<file path="src/rtl/sram_bus_arbiter.sv">
// sram_bus_arbiter
// Round-robin arbiter that maps 32-bit instruction-fetch and data accesses
// onto a 16-bit asynchronous SRAM (1M x 16) as two halfword phases (high
// half [31:16] at even halfword address, low half [15:0] at odd).
//
// Ports:
//   clk, reset            system clock, asynchronous active-low reset
//   i_req/i_addr          instruction read request (held until i_ready)
//   i_ready, i_rvalid     accept pulse (combinational), fetched-word pulse
//   d_req/d_we/d_be       data request, write flag, byte enables
//   d_addr/d_wdata        data byte address, write data
//   d_ready, d_rvalid     accept pulse (combinational), done pulse
//   rdata                 read data shared by both ports
//   sram_adr              halfword address to the SRAM
//   dq_in/dq_out/dq_oe    SRAM data pad in / out / output enable
//   ce_n,oe_n,we_n,ub_n,lb_n  SRAM strobes, active-low
module sram_bus_arbiter #(
    parameter int unsigned WAIT_CYCLES = 0
) (
    input  logic        clk,
    input  logic        reset,
    input  logic        i_req,
    input  logic [31:0] i_addr,
    output logic        i_ready,
    output logic        i_rvalid,
    input  logic        d_req,
    input  logic        d_we,
    input  logic [3:0]  d_be,
    input  logic [31:0] d_addr,
    input  logic [31:0] d_wdata,
    output logic        d_ready,
    output logic        d_rvalid,
    output logic [31:0] rdata,
    output logic [19:0] sram_adr,
    input  logic [15:0] dq_in,
    output logic [15:0] dq_out,
    output logic        dq_oe,
    output logic        ce_n,
    output logic        oe_n,
    output logic        we_n,
    output logic        ub_n,
    output logic        lb_n
);

    localparam int unsigned ST_W  = 3;
    localparam int unsigned CNT_W = 3;
    localparam int unsigned WA_W  = 19;

    localparam logic [ST_W-1:0] S_IDLE     = 3'd0;
    localparam logic [ST_W-1:0] S_HI_SETUP = 3'd1;
    localparam logic [ST_W-1:0] S_HI_ACT   = 3'd2;
    localparam logic [ST_W-1:0] S_LO_SETUP = 3'd3;
    localparam logic [ST_W-1:0] S_LO_ACT   = 3'd4;
    localparam logic [ST_W-1:0] S_RESP     = 3'd5;

    logic [ST_W-1:0]  state, state_next;
    logic             run_q;
    logic             last_i_q;
    logic             own_d_q;
    logic             we_q;
    logic [3:0]       be_q;
    logic [WA_W-1:0]  wadr_q;
    logic [31:0]      wdata_q;
    logic [CNT_W-1:0] wcnt_q;

    logic             act_done;
    logic             grant_d;
    logic             accept;
    logic             cur_own_d;
    logic             cur_we;
    logic [3:0]       cur_be;
    logic [WA_W-1:0]  cur_wadr;
    logic [31:0]      cur_wdata;

    logic             ce_n_nx, oe_n_nx, we_n_nx, ub_n_nx, lb_n_nx, dq_oe_nx;
    logic             i_rv_nx, d_rv_nx;
    logic [19:0]      adr_nx;
    logic [15:0]      dq_out_nx;

    // Byte-lane and high address bits are not part of the halfword address.
    logic unused_addr_bits;
    assign unused_addr_bits = &{1'b0, i_addr[31:21], i_addr[1:0],
                                d_addr[31:21], d_addr[1:0]};

    // Round-robin: data wins unless instruction is also asking and data went last.
    assign act_done = (wcnt_q == CNT_W'(WAIT_CYCLES));
    assign grant_d  = d_req && (!i_req || last_i_q);
    assign accept   = (state == S_IDLE) && run_q && (d_req || i_req);
    assign d_ready  = accept && grant_d;
    assign i_ready  = accept && !grant_d;

    // Transaction attributes: live inputs in the accept cycle, latched afterwards.
    assign cur_own_d = accept ? grant_d : own_d_q;
    assign cur_we    = accept ? (grant_d && d_we) : we_q;
    assign cur_be    = accept ? d_be : be_q;
    assign cur_wadr  = accept ? (grant_d ? d_addr[20:2] : i_addr[20:2]) : wadr_q;
    assign cur_wdata = accept ? d_wdata : wdata_q;

    // Next state and next registered outputs.
    always_comb begin
        state_next = state;
        ce_n_nx    = 1'b1;
        oe_n_nx    = 1'b1;
        we_n_nx    = 1'b1;
        ub_n_nx    = 1'b1;
        lb_n_nx    = 1'b1;
        dq_oe_nx   = 1'b0;
        i_rv_nx    = 1'b0;
        d_rv_nx    = 1'b0;
        adr_nx     = sram_adr;
        dq_out_nx  = dq_out;

        case (state)
            S_IDLE: begin
                if (accept) begin
                    // Writes skip any halfword phase with no enabled bytes.
                    if (!cur_we || (|cur_be[3:2])) begin
                        state_next = S_HI_SETUP;
                    end else if (|cur_be[1:0]) begin
                        state_next = S_LO_SETUP;
                    end else begin
                        state_next = S_RESP;
                    end
                end
            end
            S_HI_SETUP: state_next = S_HI_ACT;
            S_HI_ACT: begin
                if (act_done) begin
                    state_next = (!we_q || (|be_q[1:0])) ? S_LO_SETUP : S_RESP;
                end
            end
            S_LO_SETUP: state_next = S_LO_ACT;
            S_LO_ACT: begin
                if (act_done) begin
                    state_next = S_RESP;
                end
            end
            S_RESP:  state_next = S_IDLE;
            default: state_next = S_IDLE;
        endcase

        case (state_next)
            S_HI_SETUP, S_LO_SETUP: begin
                ce_n_nx = 1'b0;
                adr_nx  = {cur_wadr, (state_next == S_LO_SETUP)};
                if (cur_we) begin
                    dq_oe_nx  = 1'b1;
                    dq_out_nx = (state_next == S_LO_SETUP) ? cur_wdata[15:0]
                                                           : cur_wdata[31:16];
                end
            end
            S_HI_ACT, S_LO_ACT: begin
                ce_n_nx = 1'b0;
                if (cur_we) begin
                    we_n_nx  = 1'b0;
                    dq_oe_nx = 1'b1;
                    {ub_n_nx, lb_n_nx} = (state_next == S_LO_ACT) ? ~cur_be[1:0]
                                                                  : ~cur_be[3:2];
                end else begin
                    oe_n_nx = 1'b0;
                    ub_n_nx = 1'b0;
                    lb_n_nx = 1'b0;
                end
            end
            S_RESP: begin
                d_rv_nx = cur_own_d;
                i_rv_nx = !cur_own_d;
            end
            default: ;
        endcase
    end

    // State register.
    always_ff @(posedge clk or negedge reset) begin
        if (!reset) begin
            state <= S_IDLE;
        end else begin
            state <= state_next;
        end
    end

    // Grants are enabled one edge after reset release.
    always_ff @(posedge clk or negedge reset) begin
        if (!reset) begin
            run_q <= 1'b0;
        end else begin
            run_q <= 1'b1;
        end
    end

    // Transaction latches and arbitration pointer (reset favours data).
    always_ff @(posedge clk or negedge reset) begin
        if (!reset) begin
            last_i_q <= 1'b1;
            own_d_q  <= 1'b0;
            we_q     <= 1'b0;
            be_q     <= 4'h0;
            wadr_q   <= '0;
            wdata_q  <= 32'h0;
        end else if (accept) begin
            last_i_q <= !grant_d;
            own_d_q  <= grant_d;
            we_q     <= cur_we;
            be_q     <= cur_be;
            wadr_q   <= cur_wadr;
            wdata_q  <= cur_wdata;
        end
    end

    // Active-strobe stretch counter.
    always_ff @(posedge clk or negedge reset) begin
        if (!reset) begin
            wcnt_q <= '0;
        end else if (((state == S_HI_ACT) || (state == S_LO_ACT)) && !act_done) begin
            wcnt_q <= wcnt_q + CNT_W'(1);
        end else begin
            wcnt_q <= '0;
        end
    end

    // Read capture on the last active cycle of each read phase.
    always_ff @(posedge clk or negedge reset) begin
        if (!reset) begin
            rdata <= 32'h0;
        end else if (act_done && !we_q) begin
            if (state == S_HI_ACT) begin
                rdata[31:16] <= dq_in;
            end else if (state == S_LO_ACT) begin
                rdata[15:0] <= dq_in;
            end
        end
    end

    // Registered SRAM and response outputs.
    always_ff @(posedge clk or negedge reset) begin
        if (!reset) begin
            ce_n     <= 1'b1;
            oe_n     <= 1'b1;
            we_n     <= 1'b1;
            ub_n     <= 1'b1;
            lb_n     <= 1'b1;
            dq_oe    <= 1'b0;
            sram_adr <= 20'h0;
            dq_out   <= 16'h0;
            i_rvalid <= 1'b0;
            d_rvalid <= 1'b0;
        end else begin
            ce_n     <= ce_n_nx;
            oe_n     <= oe_n_nx;
            we_n     <= we_n_nx;
            ub_n     <= ub_n_nx;
            lb_n     <= lb_n_nx;
            dq_oe    <= dq_oe_nx;
            sram_adr <= adr_nx;
            dq_out   <= dq_out_nx;
            i_rvalid <= i_rv_nx;
            d_rvalid <= d_rv_nx;
        end
    end

endmodule
</file>
<file path="config.mk">
export PLATFORM = asap7
export DESIGN_NAME = sram_bus_arbiter
export DESIGN_NICKNAME = d
export VERILOG_FILES = /design/src/rtl/sram_bus_arbiter.sv
export SDC_FILE = /design/constraint.sdc
export NUM_CORES = 1
export LEC_CHECK = 0
export BUFFER_PORTS_ARGS = -buffer_cell BUFx3_ASAP7_75t_R
export CAP_MARGIN = 20
export CELL_PAD_IN_SITES_DETAIL_PLACEMENT = 0
export CELL_PAD_IN_SITES_GLOBAL_PLACEMENT = 1
export CORE_MARGIN = 1
export CORE_UTILIZATION = 30
export CORNER = BC
export DETAILED_ROUTE_END_ITERATION = 12
export PLACE_DENSITY_LB_ADDON = 0.1
export SLEW_MARGIN = 20
export SYNTH_ARGS = -nofsm -noshare
export SYNTH_HDL_FRONTEND = slang
export SYNTH_SLANG_ARGS = --single-unit
</file>
<file path="constraint.sdc">
# times in ps, capacitances in fF
create_clock -name clk -period 610 [get_ports clk]
set_input_delay 122 -clock clk [delete_from_list [all_inputs] [get_ports clk]]
set_output_delay 122 -clock clk [all_outputs]
set_load 3 [all_outputs]
</file>
After elaboration in Yosys (flattened, before gate mapping)
Cells that the tools add are included.
Operators by class
  add/sub/neg operators: 1
  multipliers: 0
  div/mod/pow operators: 0
  magnitude comparators: 0
  eq/ne operators: 9
  shift-type cells: 0
  muxes and demuxes: 28
  bitwise operators: 3
  reduce and logical (&&, ||, !) cells: 30
Operators with widths (number)
  two-way mux 19 bit: 2
  two-way mux 32 bit: 1
  two-way mux 3 bit: 7
  two-way mux 16 bit: 1
  case mux 3 bit (5 select lines): 1
  two-way mux 1 bit: 14
  equality test 3 x 2 -> 1 bit, second input constant: 4
  OR reduction 2 bit: 5
  equality test 3 bit, second input constant: 3
  logical AND 1 bit: 8
  equality test 3 x 1 -> 1 bit, second input constant: 2
  zero test 1 bit: 6
  zero test 3 bit: 2
  logical OR 1 bit: 5
  two-way mux 4 bit: 1
  inverter 2 bit: 2
  AND reduction 2 bit: 2
  OR reduction 4 bit: 1
  adder 3 x 1 -> 3 bit, second input constant: 1
  AND reduction 3 bit: 1
  two-way mux 2 bit: 1
  inverter 1 bit: 1
Storage, ports and cells
  bits in registers: 141
  bits in latches: 0
  RAM bits: 0
  memory bits (read-only): 0
  input bits: 121
  output and inout bits: 78
  word-level logic and storage cells: 92
  memories kept: 0

Logic depth before layout (Yosys ltp)
Gate-level depths: netlist (run 1).
  depth in word-level cells: 14
  gate-level depth with buffers: 9
  mapped depth without buffers: 7

Least setup slack after synthesis (run 1)
OpenSTA, ideal clock, no wires.
  kind: input to output
  start point: input port i_req
  end point: output port i_ready
  arrival: 245.7 ps
  required time: 488.0 ps
  setup slack: 242.3 ps
  cell stages on the path: 5
  buffers on the path: 2
  path through: OR2x2 > AND5x1 > BUFx2 > BUFx2 > AND2x2
On the way
  longest elaborated chain between the ends: 5
  elaborated cells between the ends (all ways): 7
  those cells by class: 7 x reduce/logical
Ends and longest elaborated chain
  from (decl): line 22  | input logic i_req,
  zero test 1 bit: line 87  | assign grant_d = d_req && (!i_req || last_i_q);
  logical OR 1 bit: line 87
  logical AND 1 bit: line 87
  zero test 1 bit: line 90  | assign i_ready = accept && !grant_d;
  logical AND 1 bit (*): line 90
  to (decl): line 24  | output logic i_ready,
Mark *: on every way between the ends. The rest lies on a longest branch, timed or not.

Worst setup path in the final report (run 1)
  start point: input port d_req
  end point: output port i_ready
On the way
  longest elaborated chain between the ends: 3
  elaborated cells between the ends (all ways): 5
  those cells by class: 5 x reduce/logical
Ends and longest elaborated chain
  from (decl): line 26  | input logic d_req,
  logical OR 1 bit or logical AND 1 bit (tied branches): line 88, 87
  logical AND 1 bit or zero test 1 bit (tied branches): line 88, 90
  logical AND 1 bit (*): line 90
Marks and branches as above.

==> results.md, run 1 <==
* Std-Cell Rows at 65
* Syn. warnings at 1
* CTS Hold Bufs at 0
* First-pass GRT wire length at 3210 um
* Outcome: completed
* Vias at 6,503
* Multi-input logic area at 34.3 um^2
* Slew HR at 0.314
* Avg Inst Size Synth at 0.151 um^2
* Post-synthesis xor/xnor area fraction at 0.00335
* Mapped Cells at 635
* Die area at 394 um^2
* Final nets at 1,059
* Worst Path Required at 488 ps
* CTS sink cnt at 141
* Worst hold path class: register to register
* Wire per inst at 1.91 um
* Post-synth ARST share at 1.00
* Finish-stage setup viols at 0
* Die W at 19.9 um
* Final min period at 375 ps
* Leakage power at 0.0590 uW
* Clock Skew at 3.80 ps
* Initial Util at 0.306
* Most area-consuming cells after synthesis: DFFASRHQNx1, AO21x1, NOR2x1
* Seq/Total Area, Yosys at 0.559
* DR DRC count at 0
* ANT cells at 0
* Vias in the first global route at 6,177
* WP data arrival at 253 ps
* Synth area leader: DFFASRHQNx1
* Ratio of cells with drive above 1 in the final layout at 0.326
* Area delta synth->final at 30.4%
* Worst-case reg-to-reg path depth at 7
* Power per cell area at 15,500 mW/mm^2
* Largest family of logic cells by synthesized area: compound AO/OA/AOI/OAI gates
* TritonRoute pass-1 iters at 4
* Htree depth at 4
* Largest stage delay on the critical path at 37 ps
* CP Capture Type: output pin
* WL M2 at 816 um
* # port buffers at 172
* Clock Tree Root: BUFx4
* Worst path most repeated cell: BUFx3
* Largest net degree at the start of global routing at 69
* RSZ-0062 raised after global routing: false
* Vias per cell at 6.02
* # Post-CTS Setup Buffers at 0
* Ys flop type: DFFASRHQNx1
* Synthesized area at 95.7 um^2
* Hold slack at 37.1 ps
* Slew of the pin with the lowest slew margin at 220 ps
* Total Wirelength at 2070 um
* Worst Setup Path Type: input pin to output pin
* Synth top area share at 0.559
* Final Hold Fails at 0
* Hold endpoint: wadr_q[18]
* M4 WL post-DR at 208 um
* DR iter-0 viols at 163
* CTS buffer count at 17
* M3 routed WL at 944 um
* Setup TNS at 0 ps
* Slew Viols, Final at 0
* Maxcap violations at 0
* Reg2reg end: sram_adr[11]
* Sequential Area at 53.5 um^2
* PostCTS Resize Cnt at 0
* Simple-gate share of the synthesized area at 0.150
* Top cells by count, synth: DFFASRHQNx1, INVx1, AO21x1, NOR2x1, OA211x2
* Post-synthesis compound-gate area fraction at 0.204
* Period utilization at 0.615
* Die height at 19.9 um
* All-Layer GR Usage at 0.0652
* Fmax at 2670 MHz
* Final Wtd Congestion at 0.513
* DPL Wire Length at 1460 um
* Worst Min Path Start: wadr_q[18]
* Peak supply drop at 0.00281 V
* Crit path max-delay cell type: BUFx3
* Cell Chain, Critical Path: BUFx3, INVx1, AO21x1, BUFx3, AND2x2, BUFx3
* TritonCTS clock tree: built
* Clk buf depth at 2
* Worst skew pair latency at 63 ps
* WHS Path Cells at 1
* Setup slack, reg-to-reg at 245 ps
* Total gr overflow at 0
* Top-Level Pins at 199
* FILL cells at 1,675
* Core area at 313 um^2
* Worst-path fanout max at 39
* CP Launch Type: input pin
* FF+latch count, synth at 141
* Yosys cell types at 34
* Most instantiated library cell after synthesis: DFFASRHQNx1
* Reg clk slew, reported paths at 15 ps
* Remaining antenna violation count after routing at 0
* R2r startpoint: state[0]
* Adder-Cell Fraction of Synth Area at 0
[cells in the final DEF, fill, tap and decap left out, types with 3 or more instances in the layout]
cell type	instances
BUFx3	176
TIEHIx1	142
DFFASRHQNx1	141
INVx1	112
AO21x1	90
NOR2x1	65
OA211x2	36
NAND2x1	29
AND2x2	25
AOI21x1	24
OR2x2	17
BUFx10	16
AO22x1	8
AO22x2	8
AND3x1	7
OAI21x1	6
INVx5	6
OR3x1	4
CKINVDCx5p33	4
INVx4	3
AOI22x1	3
[stage by stage]
stage / power, uW / cell area (um^2) / setup slack, ps / util / std cells
after CTS: 1950 / 125 / 235 / 0.399 / 1081
after floorplan: 1390 / 102 / 242 / - / 776
after global routing: 2010 / 125 / 228 / 0.399 / 1081
final: 1930 / 125 / 235 / 0.399 / 1081
after global placement: 1600 / 118 / 188 / 0.378 / 1047
after detailed placement: 1600 / 119 / 187 / 0.380 / 1049
[registers in the layout, summed over array words and instances (netlist names), 3 cells and up]
signal    cells
state         3
wdata_q      32
sram_adr     20
dq_out       16
be_q          4
wcnt_q        3
rdata        32
wadr_q       19
[layer usage]
layer / global-route usage / vias up
M1: - / 2508
M2: 0.143 / 3587
M3: 0.123 / 307
M4: 0.0337 / 99
M5: 0.0217 / 2
M6: 0 / 0
M7: 0 / -
[critical path: cells and delay by family]
family	cells	cell delay, ps
AND/OR/NAND/NOR	1	28
buffers and inverters	4	72
AO/OA/AOI/OAI	1	21
[where the power goes]
group	switching (uW)	internal, uW
clock network	160	187
registers	89.4	584
logic	464	446
total	714	1220
[worst max-delay path by stage]
stage | startpoint | endpoint | slack (ps) | cells past startpoint
2_1_floorplan | i_req | i_ready | 242 | 5
3_3_place_gp | i_req | sram_adr[3] | 188 | 8
3_5_place_dp | i_req | dq_out[8] | 187 | 8
4_1_cts | d_req | i_ready | 235 | 6
5_1_grt | d_req | i_ready | 228 | 6
6_report | d_req | i_ready | 235 | 6
[layout make-up]
cell class	count	share of cell area
flip-flops and latches	141	0.428
repair buffers	179	0.130
clock buffers	20	0.0304
inverters	113	0.0400
multi-input cells	344	0.275
well taps	130	0.0304
clock inverters	12	0.0166
tie cells	142	0.0498
[logic make-up (layout without fill, tap and decap cells)]
| group | after synthesis | count (layout) |
|---|---|---|
| other | 1 | 142 |
| and+or+nand+nor | 159 | 159 |
| buffers and inverters | 149 | 324 |
| AOI/OAI and AO/OA | 183 | 183 |
| xor gates and xnor gates | 2 | 2 |
| DFF | 141 | 141 |
Note: power is estimated with default switching activity, not from simulation.
==> run 2: changes to the inputs <==
==> constraint.sdc (replaced) <==
# times in ps, capacitances in fF
create_clock -name clk -period 380 [get_ports clk]
set_input_delay 76 -clock clk [delete_from_list [all_inputs] [get_ports clk]]
set_output_delay 76 -clock clk [all_outputs]
set_load 3 [all_outputs]
==> results.md, run 2 (synthesis results as in run 1) <==
* Outcome: completed
* Die W at 19.9 um (unchanged)
* First-pass GRT wire length at 3210 um (about the same)
* GR Util M3 at 0.120 (-0.00332)
* Worst skew pair latency at 63 ps (about the same)
* DR DRC count at 0 (unchanged)
* TritonRoute pass-1 iters at 4 (unchanged)
* DR iter-0 viols at 153 (-6.1%)
* RSZ-0062 raised after global routing: false
* Htree depth at 4 (unchanged)
* Switching share of power at 0.364 (-0.00551)
* GRT M2 Usage at 0.146 (+0.00317)
* Sequential share of power at 0.346 (-0.003)
* Worst Setup Path Type: register to register
* Largest regs: rdata x32, wdata_q x32, sram_adr x20
* Die area at 394 um^2 (unchanged)
* Final cell count without fillers at 1,084 (+0.28%)
* CTS Hold Bufs at 0 (unchanged)
* CP Launch Type: register
* Final Hold Fails at 0 (unchanged)
* Clk buf depth at 2 (unchanged)
* Final nets at 1,062 (+0.28%)
* Final min period at 331 ps
* Worst-path fanout max at 36 (-7.7%)
* All-Layer GR Usage at 0.0658 (+0.000559)
* Core area at 313 um^2 (unchanged)
* Remaining antenna violation count after routing at 0 (unchanged)
* Busiest grt layer: M2
* CP Capture Type: register
* Area delta synth->final at 29.8%
* Vias in the first global route at 6,079 (-1.6%)
* Largest net degree at the start of global routing at 65 (-5.8%)
* ANT cells at 0 (unchanged)
* Ratio of cells with drive above 1 in the final layout at 0.328 (+0.00212)
* # Post-CTS Setup Buffers at 0 (unchanged)
* Cell Chain, Critical Path: NAND2x2, OR4x1, BUFx6f, AOI221x1, AND2x4, NAND2x2, AO22x2
* Fmax at 3020 MHz
* Worst-case reg-to-reg path depth at 7 (unchanged)
* Clock Skew at 3.87 ps (+0.0700 ps)
* WP data arrival at 378 ps (+125 ps)
* Slew of the pin with the lowest slew margin at 180 ps (-39.2 ps)
* Clock Tree Root: BUFx4
* # port buffers at 172 (unchanged)
* Comb power frac at 0.468 (-0.003)
* Post-placement cell count at 1,052 (+0.29%)
* Switching power at 1140 uW (+59%)
* Most frequent cells in the layout: BUFx3, TIEHIx1, DFFASRHQNx1, INVx1, AO21x1
* Setup slack, reg-to-reg at 49 ps (-196 ps)
* Leakage power at 0.0593 uW (+0.57%)
* Die height at 19.9 um (unchanged)
* Peak supply drop at 0.00435 V (+55%)
* Int Pwr at 1990 uW (+63%)
* Period utilization at 0.870
* Initial Util at 0.306 (unchanged)
* Commonest non-fill, non-tap cell in the layout: BUFx3
* Wire per inst at 1.93 um (+0.78%)
* Std-Cell Rows at 65 (unchanged)
* CTS buffer count at 17 (unchanged)
* R2r startpoint: state[0]
* Maxcap violations at 0 (unchanged)
* Crit path max-delay cell type: DFFASRHQNx1
* Worst path most repeated cell: NAND2x2
* Total Wirelength at 2090 um (+1.1%)
* Worst Path Required at 428 ps (-60 ps)
* Worst hold path class: input pin to register
* Finish-stage setup viols at 0 (unchanged)
* Total gr overflow at 0 (unchanged)
* Power per cell area at 25,100 mW/mm^2 (+63%)
* TritonCTS clock tree: built
* Reg clk slew, reported paths at 13 ps (-2 ps)
* WHS Path Cells at 2 (+1)
* Final Wtd Congestion at 0.514 (+0.23%)
* M4 Resource Use GR at 0.0365 (+0.00280)
* Slew Viols, Final at 0 (unchanged)
* Worst Path Buf+Inv at 1 (-3)
* Setup TNS at 0 ps (unchanged)
* Vias per cell at 6.00 (-0.32%)
* Worst Min Path Start: dq_in[7]
* Worst path top cell family by delay: simple AND/OR/NAND/NOR gates
* Reg2reg end: dq_out[7]
* Clock network fraction of total power at 0.185 (+0.005)
* Largest stage delay on the critical path at 72 ps (+36 ps)
* PostCTS Resize Cnt at 0 (unchanged)
* Slew HR at 0.436 (+0.122)
* Vias at 6,500 (-0.046%)
* DPL Wire Length at 1470 um (+0.44%)
* Hold endpoint: rdata[7]
* Top-Level Pins at 199 (unchanged)
* CTS sink cnt at 141 (unchanged)
-- run 2: cell count changes in the layout (fill, tap and decap cells not counted), sizes merged --
cell,delta
BUF,+5
CKINVDC,-4
INV,+2
-- run 2: metrics by stage --
stage | total power (uW) | instance area (um^2) | hold WS [ps] | util | setup slack, ps
after floorplan | 2230 | 102 | 36.0 | - | 104
after global placement | 2570 | 119 | 37.0 | 0.380 | 47.7
after detailed placement | 2570 | 119 | 37.2 | 0.380 | 49.1
after CTS | 3160 | 124 | 22.6 | 0.397 | 58.1
after global routing | 3240 | 124 | 21.0 | 0.397 | 35.5
final | 3120 | 124 | 24.8 | 0.397 | 49.3
-- run 2: worst register-to-register path: cells and delay by family (launching register included) --
kind            cells  stage delay [ps]
compound gates      2               67
buf+inv             1               27
flops               1               72
simple gates        4              149
-- run 2: per-layer routing --
metal,up-vias,wire (um),part of all wire
M1,2514,-,-
M2,3605,838,0.40
M3,290,939,0.45
M4,91,215,0.10
M5,0,95,0.045
M6,0,0,0
M7,-,0,0
-- run 2: how the worst max path moves through the flow --
stage                   from    endpoint  slack, ps  depth (start not counted)
floorplan              i_req     i_ready        104                          5
global placement       i_req  dq_out[10]         48                          7
detailed placement     i_req   dq_out[8]         49                          7
CTS                 state[0]   dq_out[7]         58                          7
global route        state[0]   dq_out[2]         35                          7
finish              state[0]   dq_out[7]         49                          7
-- run 2: layout make-up --
| class | count | area, um^2 |
|---|---|---|
| fillers | 1688 | 189 |
| flip-flops and latches | 141 | 53.5 |
| multi-input cells | 344 | 34.3 |
| repair buffers | 182 | 16.2 |
| tie cells | 142 | 6.21 |
| inverters | 113 | 4.99 |
| clock buffers | 22 | 4.32 |
| well taps | 130 | 3.79 |
| clock inverters | 10 | 0.933 |
-- run 2: power groups by stage --
stage | Sequential, uW | Combinational, uW | Clock (uW)
floorplan | 1070 | 1160 | 0
global placement | 1090 | 1480 | 0
detailed placement | 1100 | 1480 | 0
CTS | 1080 | 1480 | 589
global route | 1090 | 1540 | 606
finish | 1080 | 1460 | 578
==> run 3: changes to the inputs <==
--- a/config.mk
+++ b/config.mk
@@ -9,6 +9,7 @@
 export CAP_MARGIN = 20
 export CELL_PAD_IN_SITES_DETAIL_PLACEMENT = 0
 export CELL_PAD_IN_SITES_GLOBAL_PLACEMENT = 1
+export CORE_ASPECT_RATIO = 1.2
 export CORE_MARGIN = 1
 export CORE_UTILIZATION = 30
 export CORNER = BC
==> results.md, run 3 (synthesis results as in run 1) <==
* Outcome: completed
* CTS buffer count at 17 (unchanged)
* Worst skew pair latency at 64 ps (about the same)
* # Post-CTS Setup Buffers at 0 (unchanged)
* Worst-path fanout max at 24 (-33%)
* Final min period at 313 ps (-17.6 ps)
* FILL cells at 1,633 (-3.3%)
* CTS Hold Bufs at 0 (unchanged)
* Std-Cell Rows at 72 (+11%)
* Reg clk slew, reported paths at 12 ps (about the same)
* Slew of the pin with the lowest slew margin at 178 ps (-2.17 ps)
* Largest net degree at the start of global routing at 64 (-1.5%)
* Cell Chain, Critical Path: AND5x2, AND2x2, BUFx3
* Finish-stage setup viols at 0 (unchanged)
* Leakage power at 0.0588 uW (-0.86%)
* Fmax at 3190 MHz (+5.6%)
* CTS sink cnt at 141 (unchanged)
* WP data arrival at 237 ps (-141 ps)
* CP Launch Type: register
* Worst Path Required at 304 ps (-124 ps)
* Slew Viols, Final at 0 (unchanged)
* First-pass GRT wire length at 3360 um (+4.9%)
* ANT cells at 0 (unchanged)
* PostCTS Resize Cnt at 0 (unchanged)
* Setup TNS at 0 ps (unchanged)
* Final nets at 1,062 (unchanged)
* Final Hold Fails at 0 (unchanged)
* Multi-input logic area at 34.3 um^2 (unchanged)
* Worst hold path class: input pin to register
* DR DRC count at 0 (unchanged)
* Commonest non-fill, non-tap cell in the layout: BUFx3
* Clock Skew at 4.29 ps (+0.420 ps)
* Top-Level Pins at 199 (unchanged)
* Core area at 316 um^2 (+1.0%)
* # port buffers at 172 (unchanged)
* Worst Min Path Start: dq_in[0]
* Final Wtd Congestion at 0.524 (+2.0%)
* DR iter-0 viols at 177 (+16%)
* Maxcap violations at 0 (unchanged)
* Worst Setup Path Type: register to output pin
* Vias at 6,479 (-0.32%)
* Clock Tree Root: BUFx4
* Most frequent cells in the layout: BUFx3, TIEHIx1, DFFASRHQNx1, INVx1, AO21x1
* TritonCTS clock tree: built
* TritonRoute pass-1 iters at 4 (unchanged)
* Critical path launch point: state[0]
* Sequential Area at 53.5 um^2 (unchanged)
* Htree depth at 4 (unchanged)
* R2r startpoint: state[0]
* All-Layer GR Usage at 0.0682 (+0.00244)
* Total gr overflow at 0 (unchanged)
* Crit path max-delay cell type: DFFASRHQNx1
* Die height at 21.6 um (+8.6%)
* Vias in the first global route at 6,119 (+0.66%)
* Initial Util at 0.303 (-0.00313)
* Peak supply drop at 0.00701 V (+61%)
* Largest stage delay on the critical path at 73 ps (about the same)
* Remaining antenna violation count after routing at 0 (unchanged)
* Total Wirelength at 2150 um (+2.8%)
* Period utilization at 0.824 (-0.0463)
* Ratio of cells with drive above 1 in the final layout at 0.327 (-0.000705)
* Clk buf depth at 2 (unchanged)
* Slew HR at 0.443 (+0.00678)
* Wire per inst at 1.96 um (+1.6%)
* Die W at 18.3 um (-7.8%)
* CP Capture Type: output pin
* Vias per cell at 5.91 (-1.5%)
* Power per cell area at 24,900 mW/mm^2 (-1.0%)
* Tot Pwr at 3090 uW (-1.0%)
* Die area at 395 um^2 (about the same)
* DPL Wire Length at 1530 um (+4.5%)
* Area delta synth->final at 29.8% (about the same)
* RSZ-0062 raised after global routing: false
* Largest regs: rdata x32, wdata_q x32, sram_adr x20
-- run 3: changes by cell type in the layout (fill, tap and decap cells not counted) --
| cell | before | now |
|---|---|---|
| INVx5 | 5 | 1 |
| BUFx8 | 1 | 3 |
| BUFx12 | 3 | 1 |
| BUFx6f | 4 | 3 |
| BUFx3 | 178 | 179 |
| INVx4 | 5 | 4 |
| INVx3 | 1 | 5 |
-- run 3: final timing paths --
| check | endpoint | slack (ps) | depth (start not counted) |
|---|---|---|---|
| min in group asynchronous | wdata_q[23] | 29 | 1 |
| min reg2reg | wadr_q[0] | 37 | 1 |
| max reg2reg | dq_out[10] | 74 | 6 |
| max in group asynchronous | wadr_q[8] | 238 | 2 |
| min | rdata[16] | 25 | 2 |
| max | d_ready | 67 | 3 |
-- run 3: worst max-delay path: cells and delay by family, from the launching register on --
family | cells | cell delay, ps
AND/OR/NAND/NOR | 2 | 80
buffers and inverters | 1 | 17
flip-flops | 1 | 73
-- run 3: power by group --
group          switching, uW  internal [uW]
clock network            233            317
logic                    749            711
registers                142            939
total                   1120           1970
-- run 3: routing by layer --
metal / vias to the layer above / global-route usage / wire, um
M7: - / 0 / 0
M6: 0 / 0 / 0
M5: 2 / 0.0216 / 80
M4: 73 / 0.0343 / 186
M3: 296 / 0.126 / 967
M2: 3595 / 0.156 / 914
M1: 2513 / - / -
-- run 3: final cells by class --
cell class | count | area share
timing repair buffer | 182 | 0.130
tap | 144 | 0.0338
multi-input combinational | 344 | 0.276
inverter | 113 | 0.0402
tie | 142 | 0.0500
clock buffer | 22 | 0.0338
clock inverter | 9 | 0.00587
sequential | 141 | 0.430
-- run 3: through the flow --
step	hold WS (ps)	utilization	cells	instance area, um^2	worst slack (ps)
after floorplan	36.0	-	776	102	104
final	25.1	0.393	1097	124	66.9
after global routing	22.0	0.393	1097	124	53.3
after detailed placement	37.2	0.377	1066	119	50.1
after CTS	22.7	0.393	1097	124	59.3
after global placement	37.4	0.377	1066	119	55.0
